File: config.mk
export PLATFORM = ihp-sg13g2
export DESIGN_NAME = demux_rr_dispatch
export DESIGN_NICKNAME = d
export VERILOG_FILES = /design/src/rtl/demux_pkg.sv /design/src/rtl/demux_1to4.sv /design/src/rtl/rr_pick4.sv /design/src/rtl/demux_rr_dispatch.sv
export SDC_FILE = /design/constraint.sdc
export NUM_CORES = 1
export LEC_CHECK = 0
export ABC_AREA = 1
export BUFFER_PORTS_ARGS = -buffer_cell sg13g2_buf_2
export CAP_MARGIN = 20
export CORE_MARGIN = 20
export CORE_UTILIZATION = 45
export DETAILED_ROUTE_END_ITERATION = 8
export PLACE_DENSITY = 0.72
export SYNTH_ARGS = -nofsm -noshare
export SYNTH_HDL_FRONTEND = slang
export SYNTH_HIERARCHICAL = 1
export SYNTH_SLANG_ARGS = --single-unit
File: constraint.sdc
create_clock -name clk -period 1.65 [get_ports clk]
set_input_delay 0.2475 -clock clk [delete_from_list [all_inputs] [get_ports clk]]
set_output_delay 0.2475 -clock clk [all_outputs]
set_load 0.02 [all_outputs]
File: src/rtl/demux_pkg.sv
// Shared types and sizes for the round-robin 1-to-4 dispatch block.
package demux_pkg;
    localparam int N_DEST = 4;
    localparam int SEL_W  = 2;

    typedef enum logic {
        IDLE = 1'b0,
        HOLD = 1'b1
    } state_t;
endpackage

File: src/rtl/demux_1to4.sv
// Generic 1-to-4 demultiplexer: routes D to output Y[S], other outputs low.
// Purely combinational.
module demux_1to4
    import demux_pkg::*;
(
    input  logic              d,
    input  logic [SEL_W-1:0]  s,
    output logic [N_DEST-1:0] y
);
    always_comb begin
        y    = '0;
        y[s] = d;
    end
endmodule

File: src/rtl/rr_pick4.sv
// Rotating first-set search over a 4-bit mask, starting at 'start'.
// Purely combinational.
module rr_pick4
    import demux_pkg::*;
(
    input  logic [N_DEST-1:0] mask,
    input  logic [SEL_W-1:0]  start,
    output logic [SEL_W-1:0]  pick,
    output logic              any
);
    always_comb begin
        pick = '0;
        any  = 1'b0;
        // Walk from the farthest offset down so the nearest enabled slot wins.
        for (int i = N_DEST - 1; i >= 0; i--) begin
            if (mask[start + SEL_W'(i)]) begin
                pick = start + SEL_W'(i);
                any  = 1'b1;
            end
        end
    end
endmodule

File: src/rtl/demux_rr_dispatch.sv
// Single-entry dispatcher: accepts one beat, holds it for a round-robin or fixed destination.
// Accept-to-valid latency 1 cycle, 1 beat/cycle when the held beat drains in the same cycle.
// Optional per-destination delivery counters on cnt_o when DEMUX_DISPATCH_CNT_EN is defined.
module demux_rr_dispatch
    import demux_pkg::*;
#(
    parameter int DATA_W = 8,
    parameter int CNT_W  = 16
) (
    input  logic                clk,
    input  logic                rst_n,
    input  logic                in_valid,
    output logic                in_ready,
    input  logic [DATA_W-1:0]   in_data,
    input  logic                cfg_fixed,
    input  logic [SEL_W-1:0]    cfg_sel,
    input  logic [N_DEST-1:0]   en_mask,
    output logic [N_DEST-1:0]   out_valid,
    input  logic [N_DEST-1:0]   out_ready,
    output logic [DATA_W-1:0]   out_data,
    output logic [SEL_W-1:0]    sel_o,
    output logic                busy
`ifdef DEMUX_DISPATCH_CNT_EN
    ,
    output logic [N_DEST*CNT_W-1:0] cnt_o
`endif
);
    state_t              state_q, state_d;
    logic [SEL_W-1:0]    sel_q, sel_d;
    logic [SEL_W-1:0]    rr_ptr_q, rr_ptr_d;
    logic [DATA_W-1:0]   data_q, data_d;

    logic                release_w;
    logic                can_pick;
    logic                accept;
    logic [SEL_W-1:0]    rr_start;
    logic [SEL_W-1:0]    rr_pick;
    logic                rr_any;
    logic [SEL_W-1:0]    pick;

    assign busy      = (state_q == HOLD);
    assign release_w = busy & out_ready[sel_q];
    assign can_pick  = cfg_fixed ? en_mask[cfg_sel] : (|en_mask);
    assign in_ready  = can_pick & (~busy | release_w);
    assign accept    = in_valid & in_ready;
    // A draining beat advances the search origin within the same cycle.
    assign rr_start  = release_w ? (sel_q + SEL_W'(1)) : rr_ptr_q;
    assign pick      = cfg_fixed ? cfg_sel : rr_pick;

    rr_pick4 u_pick (
        .mask  (en_mask),
        .start (rr_start),
        .pick  (rr_pick),
        .any   (rr_any)
    );

    demux_1to4 u_vld (
        .d (busy),
        .s (sel_q),
        .y (out_valid)
    );

    always_comb begin
        state_d  = state_q;
        sel_d    = sel_q;
        data_d   = data_q;
        rr_ptr_d = rr_ptr_q;
        if (release_w && !cfg_fixed) begin
            rr_ptr_d = sel_q + SEL_W'(1);
        end
        if (accept) begin
            state_d = HOLD;
            sel_d   = pick;
            data_d  = in_data;
        end else if (release_w) begin
            state_d = IDLE;
        end
    end

    always_ff @(posedge clk or negedge rst_n) begin
        if (!rst_n) begin
            state_q  <= IDLE;
            sel_q    <= '0;
            rr_ptr_q <= '0;
            data_q   <= '0;
        end else begin
            state_q  <= state_d;
            sel_q    <= sel_d;
            rr_ptr_q <= rr_ptr_d;
            data_q   <= data_d;
        end
    end

    assign out_data = data_q;
    assign sel_o    = sel_q;

`ifdef DEMUX_DISPATCH_CNT_EN
    logic [CNT_W-1:0] cnt_q [N_DEST];

    always_ff @(posedge clk or negedge rst_n) begin
        if (!rst_n) begin
            for (int k = 0; k < N_DEST; k++) cnt_q[k] <= '0;
        end else if (release_w) begin
            cnt_q[sel_q] <= cnt_q[sel_q] + CNT_W'(1);
        end
    end

    for (genvar g = 0; g < N_DEST; g++) begin : g_cnt
        assign cnt_o[g*CNT_W +: CNT_W] = cnt_q[g];
    end
`endif
endmodule

; Yosys cells after proc, flatten, opt, wreduce, memory -nomap -nowiden
; Cells that the tools add are included.
[totals]
rom_bits = 0
latch_bits = 0
memories = 0
ram_bits = 0
in_bits = 22
regBits = 13
[classes]
n_eq_ne = 0
n_shift = 0
mul = 0
bitwise_logic = 6
addsub = 4
div_mod_pow = 0
n_lt_le_gt_ge = 7
n_mux = 23
n_reduce_logical = 5
[ops]
columns = cell, count
row1 = "< comparator 2 x 3 -> 1 bit, second input constant", 6
row2 = binary-select mux 1 bit (select 2 bit), 6
row3 = two-way mux 2 bit, 6
row4 = two-way mux 1 bit, 10
row5 = "adder 2 x 1 -> 2 bit, second input constant", 2
row6 = "adder 2 bit, second input constant", 2
row7 = AND 4 bit, 1
row8 = OR reduction 4 bit, 1
row9 = AND 1 bit, 3
row10 = demux 1 bit (select 2 bit), 1
row11 = ">= comparator 2 x 1 -> 1 bit, second input constant", 1
row12 = logical AND 1 bit, 2
row13 = nonzero test 2 bit, 1
row14 = zero test 1 bit, 1
row15 = inverter 1 bit, 1
row16 = bitwise OR 1 bit, 1

; Longest topological paths before layout
; Gate-level depths: netlist of the first run.
[depth]
depth_word = 12
depth_mapped = 22
ltp_nobuf = 20

; By module
; The synthesis of the first run kept the hierarchy.
[by_module_without_submodules]
columns = mod, area_per_inst_um2, n_inst, seq_area_each_um2, cells_per_inst
row1 = demux_rr_dispatch, 1438.8, 1, 636.9, 95
row2 = rr_pick4, 401.0, 1, 0.0, 38
row3 = demux_1to4, 79.8, 1, 0.0, 8

; Worst setup path before layout of the first run
; Ideal clock, no wire load.
[synth_timing]
path_type = reg-to-reg
start = reg sel_q[0], in the netlist sel_o[0]
end = reg sel_q[0], in the netlist sel_o[0]
path_slack_ps = -156
setup_ps = 119
path_buffers = 2
stages_incl_launch_ff = 20
arrival_ps = 1686
path_cell_list = dfrbpq_1 -> buf_16 -> inv_4 -> nand2_2 -> nand3_1 -> nand2_1 -> nand2_1 -> o21ai_1 -> buf_16 -> xnor2_1 -> nand2_2 -> nand2_2 -> nand2_2 -> nand2_2 -> nand2_2 -> nand2_2 -> inv_1 -> o21ai_1 -> nand4_1 -> nand2_2
[synth_via]
elab_chain_cells = 12
[synth_rtl]
columns = item, line
row1 = start: declaration, demux_rr_dispatch.sv:29  ; logic [SEL_W-1:0] sel_q, sel_d;
row2 = start signal: assignment, demux_rr_dispatch.sv:88  ; sel_q <= sel_d;
row3 = binary-select mux 1 bit (select 2 bit), demux_rr_dispatch.sv:42  ; assign release_w = busy & out_ready[sel_q];
row4 = two-way mux 1 bit (not written as such), demux_rr_dispatch.sv:42
row5 = AND 1 bit, demux_rr_dispatch.sv:42
row6 = two-way mux 2 bit *, demux_rr_dispatch.sv:47  ; assign rr_start = release_w ? (sel_q + SEL_W'(1)) : rr_ptr_q;
row7 = named net rr_start[0], demux_rr_dispatch.sv:36  ; logic [SEL_W-1:0] rr_start;
row8 = adder 2 bit, "rr_pick4.sv:16, rr_pick4.sv:17"
row9 = binary-select mux 1 bit (select 2 bit), rr_pick4.sv:16  ; if (mask[start + SEL_W'(i)]) begin
row10 = two-way mux 1 bit (not written as such), rr_pick4.sv:16
row11 = two-way mux 2 bit (3 in series), rr_pick4.sv:16
row12 = two-way mux 2 bit *, rr_pick4.sv:16
row13 = named net rr_pick[0], demux_rr_dispatch.sv:37  ; logic [SEL_W-1:0] rr_pick;
row14 = two-way mux 2 bit *, demux_rr_dispatch.sv:48  ; assign pick = cfg_fixed ? cfg_sel : rr_pick;
; Mark *: on every way through the listed nets, which the timed path passes. The rest lies on a longest branch. The select of a mux whose other input is x is not followed.
; A chain may end at the register's enable or synchronous reset.

; Worst setup path in the final report of the first run
; Ends and elaborated chain as after synthesis.

==> impl_metrics.json, run 1 <==
{
  "initial_utilization_pct": 48.80,
  "vias_per_cell": 5.217,
  "min_period_over_period_pct": 101.9,
  "postRouteAntennaNets": 0,
  "regToRegEndpoint": "sel_o[0]",
  "drv_fanout": 0,
  "clock_latency_ns": 0.18,
  "placed_cells": 191,
  "cp-start-kind": "register",
  "tns_ns": -0.03305,
  "max_freq_mhz": 595.0,
  "grt_max_degree": 9,
  "fp.dieW_um": 105.2,
  "grt_pass1_wl_mm": 6.674,
  "power_mw": 2.042,
  "critPathKind": "reg -> reg",
  "detail_route.wl_per_cell_um": 20.59,
  "totalWireLength_mm": 4.077,
  "crit_path_max_incr_delay_ns": 0.25,
  "rows": 16,
  "dp_hpwl_mm": 3.368,
  "ioPinCount": 38,
  "cts_htree_levels": 1,
  "syn_to_final_growth_pct": 23.72,
  "numCtsBuffers": 3,
  "cp-startpoint": "sel_o[0]",
  "crit_chain": "inv_4, nand2_2, nand3_1, nand2_2, nand2_2, o21ai_1, buf_8, inv_4, nand2_1, nand2_2, nand2_2, nand2_2, nand2_2, nand3_1, nand2_2, inv_1, o21ai_1, nand4_1, nand2_2",
  "gp_congestion": 0.5381,
  "via_count": 1033,
  "io_buffers": 37,
  "r2r-start": "sel_o[0]",
  "crit_end": "sel_o[0]",
  "clockBufferDepth": 2,
  "antenna_cells": 0,
  "slew-limit-headroom_pct": 87.59,
  "cp_common_cell": "nand2_2",
  "crit_path_end_kind": "register",
  "ctsHoldBuffers": 0,
  "dr.pass1.iters": 4,
  "path_buf_inv": 4,
  "clk_pin_slew_ns": 0.08,
  "p_leak_nw": 108.5,
  "avgSynthCellArea_um2": 13.66,
  "power_density_nw_per_um2": 863.2,
  "reg2reg_slack_ns": -0.03,
  "cts_tree": "built",
  "critPathArrivalTime_ns": 1.75,
  "grt_usage_pct": 5.460,
  "required_ns": 1.72,
  "fin_ws_ns": -0.03079,
  "synth_warnings": 5,
  "drt-initial-drc-count": 41,
  "root_buffer": "buf_2",
  "synthesis.nets": 162,
  "violations": "negative setup slack",
  "ir_drop_uv": 4349,
  "postSynthCellCount": 140,
  "outcome": "finished with violations",
  "crit_family": "simple AND/OR/NAND/NOR gates",
  "setup_viol": 2,
  "max_cap_violations": 0,
  "drc": 0,
  "skew_ns": 0.004824,
  "cp_slowest_cell": "dfrbpq_2",
  "netlist_area_um2": 1912,
  "clock-sinks": 13,
  "fin_crit_ns": 1.681,
  "drive_above_1_share_pct": 47.98,
  "fin_nets": 221,
  "holdWs_ns": 0.2381,
  "die_height_um": 105.2,
  "hp-class": "in -> reg",
  "grt_pass1_vias": 1088,
  "layout.cells.non_filler": 198,
  "grt_overflow": 0,
  "crit_fanout": 7,
  "tap_cells": 0,
  "reg2reg_depth": 19,
  "antenna_found_initial": 0,
  "worstMarginPinSlew_ns": 0.3112,
  "placed_cell_area_um2": 2297,
  "cp_num_cells": 19,
  "coreArea_um2": 3919,
  "postLayoutCellArea_um2": 2366,
  "rsz0062_at_grt": "true",
  "slew_violations": 0,
  "die_area_um2": 11060,
  "hold_violations": 0
}
-- registers in the layout (all words and copies together), names as in the netlist --
register  cells
sel_o         2
rr_ptr_q      2
out_data      8
busy          1
-- power breakdown --
part	total, mW	internal [mW]	switching, mW
clock network	0.105	0.0385	0.0662
logic	1.25	0.540	0.705
registers	0.692	0.627	0.0655
total	2.04	1.21	0.837
-- routing by layer --
layer	wire length [um]	GRT usage (%)	part of all wire [%]
Metal5	0	0	0
Metal4	64	0	1.6
Metal3	1839	8.632	45
Metal2	2172	13.91	53
-- repair_timing --
action	CTS	global route
pin swaps	3	6
gates resized for setup	1	3
setup endpoints to repair	2	2
setup buffers	2	1
-- tightest hold or removal path: cells and delay by family --
kind | cells | cell delay (ns)
AND/OR/NAND/NOR | 2 | 0.09
buffers and inverters | 1 | 0.06
-- worst min path at each step --
stage               slack [ns]   startpoint           to  depth (start not counted)
floorplan                 0.27  rr_ptr_q[0]  rr_ptr_q[0]                          2
global placement          0.28  out_data[0]  out_data[0]                          2
detailed placement        0.29  out_data[0]  out_data[0]                          2
CTS                       0.23   in_data[6]  out_data[6]                          3
global route              0.22   in_data[6]  out_data[6]                          3
finish                    0.24   in_data[5]  out_data[5]                          3
-- cell type report --
cell class	instances	area, um^2
sequential	13	640.5
fill	235	1553
timing repair buffer	60	544.3
multi-input combinational	108	1060
clock buffer	3	27.22
clock inverter	1	5.443
inverter	13	88.91
-- metrics by stage --
step | worst slack (ns) | utilization, %
floorplan | -0.02264 | -
global placement | -0.06262 | 58.61
detailed placement | -0.1038 | 58.61
CTS | 0.0009036 | 59.95
global route | -0.2246 | 60.37
finish | -0.03079 | 60.37
-- placed cells by master, fill, tap and decap left out, drive strengths merged --
| master | n |
|---|---|
| nor2b | 4 |
| nor2 | 16 |
| nand2 | 55 |
| inv | 14 |
| and2 | 1 |
| o21ai | 7 |
| xor2 | 2 |
| dfrbpq | 13 |
| nor3 | 2 |
| a21oi | 1 |
| buf | 63 |
| xnor2 | 1 |
| nand3b | 1 |
| nand2b | 4 |
| nand4 | 10 |
| nand3 | 4 |
Power figures use the tool's default switching activity.
==> inputs of run 2 (changes only) <==
- CORE_MARGIN: 20 -> default
==> run 2 against run 1 <==
Effect of this change: the flow still finishes with violations (negative setup slack); highest routed layer unchanged; largest cell class unchanged; worst hold slack gained 0.0042 ns; critical path depth is the same; total power grew 4.7%.
==> impl_metrics.json, run 2 (synthesis gave the netlist of run 1 again) <==
{
  "syn_to_final_growth_pct": 27.51,
  "fp.dieW_um": 100.2,
  "seqPwrFrac_pct": 32.5,
  "crit_path_end_kind": "register",
  "grt_overflow": 0,
  "setup_viol": 2,
  "metal4_length_um": 32,
  "grt_pass1_vias": 1121,
  "min_from": "in_data[0]",
  "postRouteAntennaNets": 0,
  "critPathKind": "reg -> reg",
  "ioPinCount": 38,
  "r2r-start": "sel_o[0]",
  "route.metal3.wl_mm": 1.708,
  "cts_tree": "built",
  "hold_end": "out_data[0]",
  "slew-limit-headroom_pct": 86.99,
  "tap_cells": 0,
  "coreArea_um2": 3919,
  "slew_violations": 0,
  "largest_register_ffs": 8,
  "root_buffer": "buf_2",
  "reg2reg_slack_ns": -0.06,
  "antenna_cells": 0,
  "intPower_mw": 1.249,
  "final_common_cell": "buf_2",
  "clk_pin_slew_ns": 0.08,
  "cts_htree_levels": 1,
  "hold_violations": 0,
  "placed_cell_area_um2": 2277,
  "regToRegEndpoint": "sel_o[0]",
  "pwr-share-clk_pct": 4.7,
  "reg2reg_depth": 19,
  "fin_ws_ns": -0.06008,
  "die_area_um2": 10040,
  "clockBufferDepth": 2,
  "final_util_pct": 62.22,
  "max_freq_mhz": 584.8,
  "clock-sinks": 13,
  "fin_nets": 228,
  "postLayoutCellArea_um2": 2439,
  "drt-metal2-wl_mm": 2.419,
  "drive_above_1_share_pct": 48.78,
  "power_frac_comb_pct": 62.8,
  "gp_congestion": 0.5359,
  "critPathArrivalTime_ns": 1.77,
  "clock_latency_ns": 0.17,
  "antenna_found_initial": 0,
  "outcome": "finished with violations",
  "switchingPower_mw": 0.8886,
  "grt_pass1_wl_mm": 6.739,
  "grt_usage_pct": 6.082,
  "fin_crit_ns": 1.710,
  "ir_drop_uv": 10880,
  "violations": "negative setup slack",
  "initial_utilization_pct": 48.80,
  "tns_ns": -0.1023,
  "drv_fanout": 0,
  "die_height_um": 100.2,
  "rsz0062_at_grt": "true",
  "required_ns": 1.71,
  "final_cell_mix": "42 x buf_2, 36 x nand2_2, 25 x buf_1",
  "drt-initial-drc-count": 62,
  "min_period_over_period_pct": 103.6,
  "via_count": 1041,
  "max_cap_violations": 0,
  "hp-class": "in -> reg",
  "crit_fanout": 7,
  "cp-start-kind": "register",
  "power_density_nw_per_um2": 876.8,
  "dp_hpwl_mm": 3.200,
  "worstMarginPinSlew_ns": 0.3263,
  "vias_per_cell": 5.078,
  "rows": 16,
  "dr.pass1.iters": 4,
  "drc": 0,
  "totalWireLength_mm": 4.160,
  "detail_route.wl_per_cell_um": 20.29,
  "holdWs_ns": 0.2422,
  "swShare_pct": 41.56,
  "grt_max_degree": 9,
  "numCtsBuffers": 3,
  "top_layer_used": "Metal4",
  "io_buffers": 37,
  "hold_path_depth": 3,
  "skew_ns": 0.01113,
  "p_leak_nw": 103.1
}
==> run 2: stage by stage <==
stage / power [mW] / setup WS, ns / instances
2_1_floorplan: 1.625 / -0.02264 / 140
3_3_place_gp: 1.842 / -0.06790 / 188
3_5_place_dp: 1.889 / -0.1462 / 188
4_1_cts: 2.087 / -0.02723 / 206
5_1_grt: 2.297 / -0.2311 / 205
6_report: 2.138 / -0.06008 / 205
==> run 2: worst max-delay path: stages, from the launching register on <==
cell and delay, ns:
dfrbpq_2 0.25, inv_4 0.03, nand2_2 0.03, nand3_1 0.10
nand2_2 0.06, nand2_2 0.07, o21ai_1 0.16, buf_8 0.14
inv_8 0.03, nand2_2 0.04, nand2_2 0.07, nand2_2 0.06
nand2_2 0.06, nand2_2 0.05, nand3_1 0.10, nand2_2 0.05
inv_2 0.03, o21ai_1 0.08, nand4_1 0.15, nand2_2 0.05
==> run 2: final cells by class <==
type                            instances  area (um^2)
Clock buffer                            3        27.22
Inverter                               13        97.98
Clock inverter                          1        5.443
Sequential cell                        13        640.5
Multi-Input combinational cell        108         1071
Fill cell                             243         1481
Timing Repair Buffer                   67        596.9
==> run 2: power groups by stage <==
stage                     Combinational, mW  Clock (mW)  Sequential [mW]
final                                  1.34       0.101            0.695
after global routing                   1.48       0.116            0.705
after detailed placement               1.19           0            0.703
after global placement                 1.14           0            0.699
after CTS                              1.29       0.106            0.695
after floorplan                       0.843           0            0.783
==> run 2: metal layers <==
layer | vias up | track usage, %
Metal4 | 0 | 0
Metal2 | 451 | 16.23
Metal5 | - | 0
Metal3 | 9 | 9.005
Metal1 | 581 | -
==> run 2: repair_timing <==
item / in CTS / in global routing
gates resized for setup: 4 / 3
hold buffers: 0 / 0
setup buffers: 14 / 5
pin swaps: 8 / 8
endpoints found under the setup margin: 2 / 4
==> run 2: worst max path at each step <==
stage | slack (ns) | from | endpoint | depth (start not counted)
floorplan | -0.02 | sel_o[0] | sel_o[0] | 19
finish | -0.06 | sel_o[0] | sel_o[0] | 19
CTS | -0.03 | sel_o[0] | sel_o[0] | 19
global placement | -0.07 | out_ready[3] | sel_o[1] | 17
global route | -0.23 | sel_o[0] | sel_o[0] | 18
detailed placement | -0.15 | out_ready[3] | sel_o[0] | 20
